`src/rtl/ofe_tx_serializer.sv`:
```
// rtl/ofe_tx_serializer.sv - parallel-to-serial gearbox feeding an enable/preset output flop
module ofe_tx_serializer #(
  parameter int   WIDTH     = 4,
  parameter logic IDLE_VAL  = 1'b1,
  parameter bit   LSB_FIRST = 1'b1
) (
  input  logic             ECLK,
  input  logic             RST,
  input  logic [WIDTH-1:0] DIN,
  input  logic             DVALID,
  output logic             DREADY,
  output logic             D_OUT,
  output logic             SP_OUT,
  output logic             BUSY
);

  localparam int             CW       = $clog2(WIDTH);
  localparam logic [CW-1:0]  CNT_LAST = CW'(WIDTH - 1);

  typedef enum logic [1:0] {
    IDLE  = 2'd0,
    SHIFT = 2'd1,
    TAIL  = 2'd2
  } state_t;

  state_t            state_q, state_d;
  logic              hf_q, hf_d;
  logic [WIDTH-1:0]  hr_q, hr_d;
  logic [WIDTH-1:0]  sr_q, sr_d;
  logic [CW-1:0]     cnt_q, cnt_d;
  logic              dout_q, dout_d;
  logic              sp_q, sp_d;

  logic              ld;
  logic              accept;

  // A held word moves into the shifter when the shifter is free or on its last bit,
  // which is what makes back-to-back words gapless.
  assign ld     = hf_q & ((state_q != SHIFT) | (cnt_q == CNT_LAST));
  assign DREADY = ~RST & (~hf_q | ld);
  assign accept = DVALID & DREADY;

  assign D_OUT  = dout_q;
  assign SP_OUT = sp_q;
  assign BUSY   = hf_q | (state_q != IDLE);

  // Next-state logic: load / shift / tail sequencing plus the hold-register handshake.
  always_comb begin
    state_d = state_q;
    hf_d    = hf_q;
    hr_d    = hr_q;
    sr_d    = sr_q;
    cnt_d   = cnt_q;
    dout_d  = dout_q;
    sp_d    = sp_q;

    if (ld) begin
      sr_d    = hr_q;
      dout_d  = LSB_FIRST ? hr_q[0] : hr_q[WIDTH-1];
      sp_d    = 1'b1;
      cnt_d   = '0;
      state_d = SHIFT;
      hf_d    = 1'b0;
    end else begin
      case (state_q)
        SHIFT: begin
          sp_d = 1'b1;
          if (cnt_q != CNT_LAST) begin
            // The bit on D_OUT is always the edge bit of SR; present its neighbour next.
            dout_d = LSB_FIRST ? sr_q[1] : sr_q[WIDTH-2];
            sr_d   = LSB_FIRST ? (sr_q >> 1) : (sr_q << 1);
            cnt_d  = cnt_q + 1'b1;
          end else begin
            // One extra enabled cycle so the output flop captures the idle level.
            dout_d  = IDLE_VAL;
            cnt_d   = '0;
            state_d = TAIL;
          end
        end
        TAIL: begin
          dout_d  = IDLE_VAL;
          sp_d    = 1'b0;
          state_d = IDLE;
        end
        default: begin
          sp_d = 1'b0;
        end
      endcase
    end

    // Accept after the load so a same-edge accept refills HR and keeps HF set.
    if (accept) begin
      hr_d = DIN;
      hf_d = 1'b1;
    end
  end

  // State register with synchronous reset; outputs come straight from these flops.
  always_ff @(posedge ECLK) begin
    if (RST) begin
      state_q <= IDLE;
      hf_q    <= 1'b0;
      hr_q    <= '0;
      sr_q    <= '0;
      cnt_q   <= '0;
      dout_q  <= IDLE_VAL;
      sp_q    <= 1'b0;
    end else begin
      state_q <= state_d;
      hf_q    <= hf_d;
      hr_q    <= hr_d;
      sr_q    <= sr_d;
      cnt_q   <= cnt_d;
      dout_q  <= dout_d;
      sp_q    <= sp_d;
    end
  end

endmodule

```
`config.mk`:
```
export PLATFORM = ihp-sg13g2
export DESIGN_NAME = ofe_tx_serializer
export DESIGN_NICKNAME = d
export VERILOG_FILES = /design/src/rtl/ofe_tx_serializer.sv
export SDC_FILE = /design/constraint.sdc
export NUM_CORES = 1
export LEC_CHECK = 0
export ABC_AREA = 0
export BUFFER_PORTS_ARGS = -buffer_cell sg13g2_buf_2
export CAP_MARGIN = 20
export CORE_MARGIN = 24
export CORE_UTILIZATION = 25
export CTS_BUF_LIST = sg13g2_buf_2 sg13g2_buf_4 sg13g2_buf_8
export DETAILED_ROUTE_END_ITERATION = 10
export PLACE_DENSITY_LB_ADDON = 0.2
export SETUP_SLACK_MARGIN = 0.1
export SYNTH_ARGS = -nofsm -noshare
export SYNTH_HDL_FRONTEND = slang
export SYNTH_SLANG_ARGS = --single-unit
```
`constraint.sdc`:
```
create_clock -name ECLK -period 1.2 [get_ports ECLK]
set_input_delay 0.06 -clock ECLK [delete_from_list [all_inputs] [get_ports ECLK]]
set_output_delay 0.06 -clock ECLK [all_outputs]
set_load 0.05 [all_outputs]
```
# Word-level counts from Yosys, hierarchy flattened
# Cells that the tools add are included.
[op_classes]
magnitude_cmp = 0
mul = 0
shift = 0
mux = 14
n_bitwise = 8
n_eq_ne = 7
n_div = 0
reduce_logical = 10
add_sub_neg = 1
[op_table]
columns = ["cell", "n"]
rows = [
  ["$mux 4", 3],
  ["$reduce_bool 2->1", 5],
  ["$mux 1", 7],
  ["$reduce_and 2->1", 3],
  ["$eq 2x2->1 const B", 2],
  ["$mux 2", 2],
  ["$ne 2x2->1 const B", 2],
  ["$pmux 2 s2", 1],
  ["$and 1x1->1", 3],
  ["$ne 3x3->1 const B", 1],
  ["$or 1x1->1", 3],
  ["$reduce_bool 3->1", 1],
  ["$add 2x1->2 const B", 1],
  ["$eq 2x1->1 const B", 1],
  ["$ne 2x1->1 const B", 1],
  ["$not 1->1", 2],
  ["$pmux 1 s2", 1],
  ["$reduce_or 2->1", 1],
]
[totals]
mem_bits_rw = 0
out_inout_bits = 4
elab_cells = 48
ff_bits = 15
mem_bits_ro = 0
latchBits = 0
n_memories = 0

# Depth between registers and ports, before layout
# Gate-level depths: netlist of the first run.
[logic_depth]
depth_word = 7
ltp_mapped = 4
mapped_depth_nobuf = 3

# Worst setup path after synthesis of the first run
# No wires, ideal clock.
[synth_timing]
path_type = "flip-flop to output port"
from = "register cnt_q[0]"
to = "output port DREADY"
n_path_buf = 1
path_stages_with_launch = 5
setup_slack_ns = 0.351
required_time_ns = 1.140
arrival_time_ns = 0.789
cell_sequence = "dfrbpq_1 and2_1 buf_2 nor2_1 nor2_1"
[synth_between]
elab_chain_len = 5
[synth_lines]
columns = ["item", "line_no", "source"]
rows = [
  ["start, declared", "30", "logic [CW-1:0] cnt_q, cnt_d;"],
  ["start signal, assigned", "113", "cnt_q <= cnt_d;"],
  ["$eq 2x2->1", "39", "assign ld = hf_q & ((state_q != SHIFT) | (cnt_q == CNT_LAST));"],
  ["$or 1x1->1", "39", ""],
  ["$and 1x1->1", "39", ""],
  ["$or 1x1->1", "40", "assign DREADY = ~RST & (~hf_q | ld);"],
  ["$and 1x1->1", "40", ""],
  ["end, declared", "11", "output logic DREADY,"],
]
# Every way passes these cells.

# Final worst setup path of the first run
[layout_timing]
from = "register state_q[0]"
to = "register hr_q[1]"
[layout_between]
elab_chain_len = 6
[layout_lines]
columns = ["item", "line_no", "source"]
rows = [
  ["start, declared", "26", "state_t state_q, state_d;"],
  ["start signal, assigned", "109", "state_q <= state_d;"],
  ["$ne 2x1->1", "39", ""],
  ["$or 1x1->1", "39", ""],
  ["$and 1x1->1", "39", ""],
  ["$or 1x1->1", "40", ""],
  ["$and 1x1->1", "40", ""],
  ["$and 1x1->1", "41", "assign accept = DVALID & DREADY;"],
  ["end signal, assigned", "111", "hr_q <= hr_d;"],
  ["end, declared", "28", "logic [WIDTH-1:0] hr_q, hr_d;"],
]
# Every way passes these cells.
# A chain may end at the register's enable or synchronous reset.

==> results of run 1 <==
==> layout make-up <==
| cell class | instances | area, um2 | share of cell area |
|---|---|---|---|
| clock buffer | 3 | 43.5 | 0.0258 |
| multi-input combinational | 66 | 673 | 0.399 |
| timing repair buffer | 19 | 156 | 0.0925 |
| sequential | 14 | 686 | 0.406 |
| inverter | 5 | 27.2 | 0.0161 |
| tie | 14 | 102 | 0.0602 |
==> kinds of logic (layout without fill, tap and decap cells) <==
family / Yosys count / after routing / synth area share
buf+inv: 11 / 27 / 0.0669
compound gates: 10 / 10 / 0.0756
other cells: 1 / 14 / 0.00496
mux: 2 / 2 / 0.0248
flops: 14 / 14 / 0.468
simple gates: 54 / 54 / 0.359
==> worst max-delay path: cells and delay by family (launching register included) <==
kind	cells	cell delay, ns
buffers and inverters	1	0.19
DFF	1	0.27
and+or+nand+nor	3	0.41
==> cells in the final DEF, fill, tap and decap left out <==
| cell | n |
|---|---|
| a21o_1 | 1 |
| and2_1 | 2 |
| nand3b_1 | 2 |
| mux2_1 | 2 |
| nand2b_1 | 1 |
| buf_2 | 10 |
| nor3_1 | 5 |
| nand2_1 | 4 |
| dfrbpq_1 | 14 |
| nor2b_1 | 11 |
| nor2_1 | 3 |
| buf_4 | 3 |
| and3_1 | 1 |
| nand4_1 | 8 |
| buf_1 | 9 |
| o21ai_1 | 2 |
| a21oi_1 | 4 |
| nor4_1 | 3 |
| nand2_2 | 2 |
| tiehi | 14 |
| nand3_1 | 9 |
| inv_1 | 5 |
| nor2b_2 | 1 |
| nand2b_2 | 1 |
| a221oi_1 | 3 |
| or3_2 | 1 |
==> flip-flops by register name, indices dropped and copies added (netlist names) <==
signal,flops
cnt_q,2
D_OUT,1
state_q,2
hr_q,4
hf_q,1
SP_OUT,1
sr_q,3
==> power breakdown <==
| group | switching, mW | total [mW] | internal, mW |
|---|---|---|---|
| Sequential | 0.0128 | 0.674 | 0.661 |
| Clock | 0.0942 | 0.187 | 0.0923 |
| Combinational | 0.0681 | 0.115 | 0.0465 |
| Total | 0.175 | 0.976 | 0.800 |
==> worst min path at each step <==
stage | start | to | slack, ns | cells past startpoint
final | RST | hf_q | 0.14 | 3
after global routing | RST | hf_q | 0.17 | 3
after CTS | RST | hf_q | 0.13 | 3
after detailed placement | cnt_q[1] | cnt_q[1] | 0.31 | 1
after global placement | cnt_q[1] | cnt_q[1] | 0.30 | 1
after floorplan | DIN[0] | hr_q[0] | 0.28 | 3
==> routing by layer <==
| metal | up-vias | share of wire | GRT usage |
|---|---|---|---|
| Metal2 | 296 | 0.50 | 0.0516 |
| Metal3 | 4 | 0.50 | 0.0435 |
| Metal1 | 382 | - | - |
| Metal4 | 0 | 0.0027 | 0 |
| Metal5 | - | 0 | 0 |
==> metrics by stage <==
stage | utilization | hold slack (ns) | power (mW) | std cells | setup WS, ns
after floorplan | - | 0.279 | 0.770 | 105 | 0.351
after CTS | 0.308 | 0.133 | 0.989 | 121 | 0.216
after global placement | 0.299 | 0.304 | 0.798 | 117 | 0.249
after detailed placement | 0.299 | 0.305 | 0.798 | 117 | 0.231
after global routing | 0.308 | 0.166 | 1.02 | 121 | 0.120
final | 0.308 | 0.136 | 0.976 | 121 | 0.205
==> summary.txt, run 1 <==
Run status
  – Run status: finished clean

Global route
  – First-pass GRT wire length: about 4200 um
  – Tot GR Track Use: 0.0236
  – Initial antenna violation count: 0
  – GRT overflow: 0
  – Largest net degree at the start of global routing: 9
  – Vias in the first global route: 716

Setup path
  – Worst Setup EP: hr_q[1]
  – Crit path launch type: flop
  – Critical-path maximum fanout: 8
  – R2r worst-path depth: 4
  – Critical path cell sequence: nor2b_2 -> buf_1 -> nand4_1 -> nand4_1
  – Crit Reg-Reg Startpoint: state_q[0]
  – CP required: 1.26 ns
  – Arrival time at the worst endpoint: 1.05 ns
  – Setup CP Type: reg -> reg
  – Critical-path top delay cell: dfrbpq_1
  – FF-to-FF End: hr_q[1]
  – Cell mode on critical path: nand4_1
  – R2r setup slk: 0.20 ns
  – Crit-path max cell delay: 0.27 ns
  – Worst setup startpoint: state_q[0]
  – Worst setup EP type: flop

Routing
  – Vias/cell: approximately 5.6
  – Wire length per cell: 21.2 um
  – Metal3 WL post-DR: 1280 um
  – Via count: 682
  – Final wirelength: 2570 um
  – DRC errors left: 0
  – Final ANT Viol Nets: 0
  – Wl on Metal2: 1280 um
  – DR pass1 iterations: 4
  – Routed wire length on Metal4: 7 um
  – Drt initial violations: 30

Job
  – Max cap viols: 0

Finish
  – Final instance area: 1690 um2
  – Fraction of layout cells with a size suffix above 1: 0.149
  – N_diodes: 0
  – Filler cells: 390
  – Layout area overhead: 15.2%
  – Post-layout nets: 130

Clocking
  – CTS H-tree depth: 1
  – Resized cells post-CTS: 0
  – Root buffer cell: buf_4
  – TritonCTS Buffers: 3
  – CTS tree: built
  – Clock transition at the registers of the reported paths: 0.05 ns
  – Setup Fix Bufs, Post-CTS: 1
  – Hold Buf Count CTS: 0
  – Skew-Pair Late Insertion Delay: 0.17 ns
  – Clk sink count: 14
  – CTS max path bufs: 2

STA
  – Fmax: roughly 1000 MHz
  – TNS Setup: 0 ns
  – Setup violations, final: 0
  – Max-fanout violation count: 0
  – Min Clock Period, post-route: 0.995 ns
  – RSZ-0062 raised after global routing: false
  – Fin. max-slew vios: 0
  – Clk_skew: 0.00128 ns
  – Number of hold violations in the final report: 0
  – Final period util: 0.830
  – Slew HR: 0.937
  – Worst-Margin Slew: 0.159 ns

Synthesis
  – Count leader, synth: dfrbpq_1
  – Sequential element share of the synthesized area: 0.468
  – Top post-synthesis cells by count: dfrbpq_1 (14), nor2b_1 (11), nand3_1 (9)
  – Cell taking the most area after synthesis: dfrbpq_1
  – Syn Inst Count: 92
  – Post-synth top area share: 0.468
  – Top FF cell, synth: dfrbpq_1
  – Top cells by area, synth: dfrbpq_1 (47%), nor2b_1 (6.8%), nand4_1 (5.9%)
  – Synth Cell Area: 1460 um2
  – Seq cells post-synth: 14
  – Synth cell types: 27
  – YS warnings: 1
  – Avg Inst Size Synth: 15.9 um2

Power
  – Worst vdd ir: 1.80 mV
  – LEAKAGE: 239 nW
  – Pwr Density: around 580 nW/um2

Floorplan
  – DIE AREA: between 15000 and 20000 um2
  – Core box area: 5480 um2
  – Die W: 125 um
  – Row count: 19
  – Initial Utilization: 0.267
  – Tap cells: 0
  – Die height: 125 um
  – IO Count: 11

Place
  – Gpl congestion: 0.485
  – Detailed-placement wirelength estimate: 1970 um
  – Dpl cell area: 1640 um2
  – Port-buffer cells: 10

Min path
  – Hold Path Class: in -> reg
No activity file was read; power rests on OpenSTA's default activity.
==> run 2: changes to the inputs <==
Clock period 1.2 ns to 0.9 ns, I/O delays scaled along.
==> run 2 against run 1 <==
Effect of this change: register-to-register slack lost 0.10 ns; cell count grew 7.4%; clock skew shrank 0.0011 ns; combinational power grew 63%; critical path type unchanged; critical endpoint is now D_OUT; highest routed layer unchanged.
==> summary.txt, run 2 (synthesized netlist as in run 1, its figures left out) <==
STA
  – Fmax: 1260 MHz
  – Setup violations, final: 0
  – TNS Setup: 0 ns
  – Min Clock Period, post-route: slightly below 0.8 ns
  – Max-fanout violation count: 0
  – Hold WS: roughly 0.11 ns
  – Clk_skew: between 0.0002 and 0.00025 ns
  – Final period util: 0.883
  – Worst-Margin Slew: 0.141 ns
  – Number of hold violations in the final report: 0
  – RSZ-0062 raised after global routing: true
  – Fin. max-slew vios: 0
  – Slew HR: 0.944

Power
  – LEAKAGE: 232 nW
  – Worst vdd ir: 3.55 mV
  – Tot Pwr: about 1.3 mW
  – Pwr Density: 713 nW/um2

Routing
  – DR pass1 iterations: 4
  – Via count: 715
  – Wire length per cell: 19.9 um
  – Vias/cell: 5.50
  – Drt initial violations: 30
  – Final wirelength: 2590 um
  – DRC errors left: 0
  – Final ANT Viol Nets: 0

Floorplan
  – Core box area: 5480 um2
  – DIE AREA: 15500 um2
  – Initial Utilization: 0.267
  – Die W: 125 um
  – Die height: 125 um
  – Row count: 19
  – Tap cells: 0
  – IO Count: 11

Min path
  – Worst Min Path Start: DVALID
  – Worst hold endpoint: hr_q[0]
  – Hold Path Class: in -> reg
  – Worst hold stages: 3

Global route
  – Vias in the first global route: 710
  – Tot GR Track Use: 0.0230
  – Initial antenna violation count: 0
  – First-pass GRT wire length: 4130 um
  – GRT overflow: 0
  – Gr busiest metal: Metal2
  – Largest net degree at the start of global routing: 9
  – Metal3 Track Usage GR: 0.0381
  – Metal4 Resource Use GR: 0
  – Metal2 Use GR: 0.0560

Setup path
  – FF-to-FF End: D_OUT
  – R2r setup slk: 0.10 ns
  – Setup CP Type: reg -> reg
  – Crit path launch type: flop
  – CP required: 0.93 ns
  – R2r worst-path depth: 4
  – Critical-path maximum fanout: 7
  – Arrival time at the worst endpoint: approximately 0.83 ns
  – Worst setup EP type: flop
  – Crit Reg-Reg Startpoint: state_q[0]

Clocking
  – CTS H-tree depth: 1
  – Root buffer cell: buf_4
  – Clk sink count: 14
  – CTS tree: built
  – TritonCTS Buffers: 3
  – CTS max path bufs: 2
  – Skew-Pair Late Insertion Delay: 0.17 ns
  – Clock transition at the registers of the reported paths: ~0.050 ns

Place
  – Port-buffer cells: 10
  – Gpl congestion: about 0.48
  – Detailed-placement wirelength estimate: 2010 um
  – Dpl cell area: 1700 um2

Finish
  – Fraction of layout cells with a size suffix above 1: 0.254
  – Most common cell after layout, fill and taps aside: tiehi
  – Final core utilization: 0.339
  – Max reg flops: 4
  – Final instance area: 1860 um2
  – Reg with most FFs: hr_q
  – Post-layout nets: around 140
  – Filler cells: 381
  – Regs by FF count: hr_q x4, sr_q x3
  – Layout area overhead: 27.0%
  – N_diodes: 0
  – Commonest cells after routing, fill and taps aside: tiehi (14), nor2b_1 (11), buf_2 (11), buf_1 (11)

Job
  – Max cap viols: 0

Run status
  – Run status: finished clean
run 2: cell types whose count changed in the layout (fill, tap and decap cells not counted), moves of 2 or more:
cell / previous run / this run
dfrbpq_1: 14 / 9
buf_8: 0 / 4
buf_1: 9 / 11
dfrbpq_2: 0 / 5
buf_4: 3 / 5
run 2: per-stage QoR:
step,worst slack (ns),std cells
floorplan,0.105,105
global placement,0.0583,121
detailed placement,0.0654,121
CTS,0.0992,130
global route,0.0416,130
finish,0.105,130
run 2: critical path, stage by stage (launching register included):
cell      delay (ns)
dfrbpq_2        0.21
nor2b_2         0.16
buf_8           0.11
nand2_2         0.05
a221oi_1        0.13
run 2: how the worst max path moves through the flow:
| stage | startpoint | endpoint | slack (ns) | depth (start not counted) |
|---|---|---|---|---|
| 5_1_grt | state_q[1] | hr_q[3] | 0.04 | 5 |
| 6_report | state_q[0] | D_OUT | 0.10 | 4 |
| 3_5_place_dp | state_q[1] | hr_q[3] | 0.07 | 4 |
| 3_3_place_gp | state_q[1] | hr_q[0] | 0.06 | 4 |
| 4_1_cts | state_q[1] | DREADY | 0.1 | 4 |
| 2_1_floorplan | state_q[0] | cnt_q[1] | 0.11 | 4 |
run 2: final cells by class:
cell class,count,area (um2),area share
Sequential cell,14,695,0.374
Tie cell,14,102,0.0546
Timing Repair Buffer,28,303,0.163
Multi-Input combinational cell,66,689,0.371
Clock buffer,3,43.5,0.0234
Inverter,5,27.2,0.0146
run 2: routing by layer:
layer   part of all wire  vias up  routed length [um]
Metal5                 0        -                   0
Metal4             0.010        0                  27
Metal3              0.46       11                1190
Metal2              0.53      302                1370
Metal1                 -      402                   -
run 2: power breakdown:
part           total [mW]  internal (mW)  switching (mW)
clock               0.237          0.123           0.114
sequential          0.900          0.886          0.0144
combinational       0.188         0.0881          0.0995
total                1.33           1.10           0.228
run 2: repair_timing:
item	in CTS	in global routing
pin swaps	0	2
hold buffers	0	0
resized for setup	12	2
endpoints found under the setup margin	10	9
setup buffers	6	0
hold endpoints to repair	0	0
==> run 3: changes to the inputs <==
Settings changed: BUFFER_PORTS_ARGS -buffer_cell sg13g2_buf_2 to -buffer_cell sg13g2_buf_4, CELL_PAD_IN_SITES_DETAIL_PLACEMENT set to 0, CELL_PAD_IN_SITES_GLOBAL_PLACEMENT set to 1.
==> run 3 against run 2 <==
Effect of this change: wire length up 9.5%; power rose by 2.4%; critical path depth up 1; non-clock buffer count fell by 1; via count increased by 0.84%; sequential power about the same; sequential cell count unchanged; global-route usage up 0.25 points; cell area grew 2.2%; hold slack worse by 0.013 ns; setup slack worse by 0.061 ns; critical path type unchanged; critical endpoint is now hr_q[1]; largest cell class unchanged; largest power group unchanged.
==> summary.txt, run 3 (synthesized netlist as in run 1, its figures left out) <==
Run status
  – Run status: finished clean

Global route
  – Tot GR Track Use: 0.0256
  – Vias in the first global route: 754
  – GRT overflow: 0
  – Metal3 Track Usage GR: 0.0438
  – Initial antenna violation count: 0
  – First-pass GRT wire length: ~4400 um
  – Metal2 Use GR: 0.0602
  – Gr busiest metal: Metal2
  – Metal4 Resource Use GR: 0
  – Largest net degree at the start of global routing: 9

Floorplan
  – Initial Utilization: 0.267
  – IO Count: 11
  – Die W: 125 um
  – Die height: ~120 um
  – Core box area: 5480 um2
  – Row count: 19
  – Tap cells: 0
  – DIE AREA: 15500 um2

Setup path
  – Arrival time at the worst endpoint: 0.90 ns
  – Crit path launch type: flop
  – Setup CP Type: reg -> reg
  – CP required: 0.95 ns
  – Worst setup EP type: flop
  – Critical-path maximum fanout: 6

Clocking
  – Clk sink count: 14
  – CTS H-tree depth: 1
  – Skew-Pair Late Insertion Delay: roughly 0.18 ns
  – CTS tree: built
  – TritonCTS Buffers: 3
  – Hold Buf Count CTS: 0
  – Root buffer cell: buf_4
  – CTS max path bufs: 2
  – Clock transition at the registers of the reported paths: 0.05 ns

Finish
  – Layout area overhead: 29.9%
  – Reg with most FFs: hr_q
  – Regs by FF count: hr_q x4, sr_q x3
  – Fraction of layout cells with a size suffix above 1: 0.271
  – Commonest cells after routing, fill and taps aside: tiehi (14), buf_4 (12), nor2b_1 (11)
  – N_diodes: 0
  – Most common cell after layout, fill and taps aside: tiehi
  – Post-layout nets: 138
  – Final core utilization: 0.347
  – Max reg flops: 4

STA
  – Fmax: 1170 MHz
  – Setup violations, final: 0
  – Slew HR: 0.940
  – RSZ-0062 raised after global routing: true
  – TNS Setup: 0 ns
  – Final WS setup: around 0.044 ns
  – Min Clock Period, post-route: around 0.86 ns
  – Worst-Margin Slew: 0.151 ns
  – Max-fanout violation count: 0
  – Final period util: 0.951
  – Fin. max-slew vios: 0
  – Number of hold violations in the final report: 0
  – Clk_skew: 0.00510 ns

Place
  – Port-buffer cells: 10
  – Detailed-placement wirelength estimate: ~2100 um
  – Gpl congestion: ~0.48
  – Worst slack, placed: 0.0738 ns

Routing
  – Via count: 721
  – Drt initial violations: 25
  – DR pass1 iterations: 3
  – Final ANT Viol Nets: 0
  – Vias/cell: 5.59
  – Final wirelength: between 2000 and 3000 um
  – DRC errors left: 0
  – Wire length per cell: 22.0 um

Power
  – Worst vdd ir: 2.00 mV
  – LEAKAGE: 230 nW
  – Pwr Density: 714 nW/um2

Job
  – Max cap viols: 0

Min path
  – Hold Path Class: in -> reg
## run 3: stage by stage
step	instance area, um2	instances	power, mW	hold WS, ns
floorplan	1560	105	1.03	0.264
global placement	1750	120	1.09	0.286
detailed placement	1750	120	1.09	0.287
CTS	1880	129	1.37	0.0924
global route	1900	129	1.41	0.110
finish	1900	129	1.36	0.0933
## run 3: layout make-up
cell class | instances | area (um2)
inverter | 5 | 27.2
tie | 14 | 102
sequential | 14 | 695
multi-input combinational | 66 | 682
fill | 376 | 3580
clock buffer | 3 | 43.5
timing repair buffer | 27 | 352
## run 3: path summary, 6_finish.rpt
path                                 start       end  slack (ns)  cells past startpoint
worst max-delay path            state_q[1]   hr_q[1]        0.04                      5
worst min-delay path                   RST      hf_q        0.09                      3
worst max register to register  state_q[1]   hr_q[1]        0.04                      5
worst min register to register    cnt_q[1]  cnt_q[1]        0.30                      1
## run 3: per-layer routing
layer	vias up	wire length, um
Metal4	0	9
Metal3	3	1350
Metal1	400	-
Metal5	-	0
Metal2	318	1470
## run 3: repair_timing
| action | 4_1_cts | 5_1_grt |
|---|---|---|
| endpoints found under the setup margin | 9 | 11 |
| setup buffers | 6 | 0 |
| pin swaps | 4 | 4 |
| gates resized for setup | 9 | 3 |
## run 3: critical path, stage by stage, from the launching register on
cell      delay [ns]
dfrbpq_2        0.21
nand3b_1        0.17
buf_2           0.14
buf_8           0.08
nand3_1         0.04
nand4_1         0.09
## run 3: power breakdown
part | internal, mW | total (mW) | switching [mW]
clock | 0.123 | 0.253 | 0.129
sequential | 0.885 | 0.901 | 0.0155
combinational | 0.102 | 0.203 | 0.101
total | 1.11 | 1.36 | 0.246
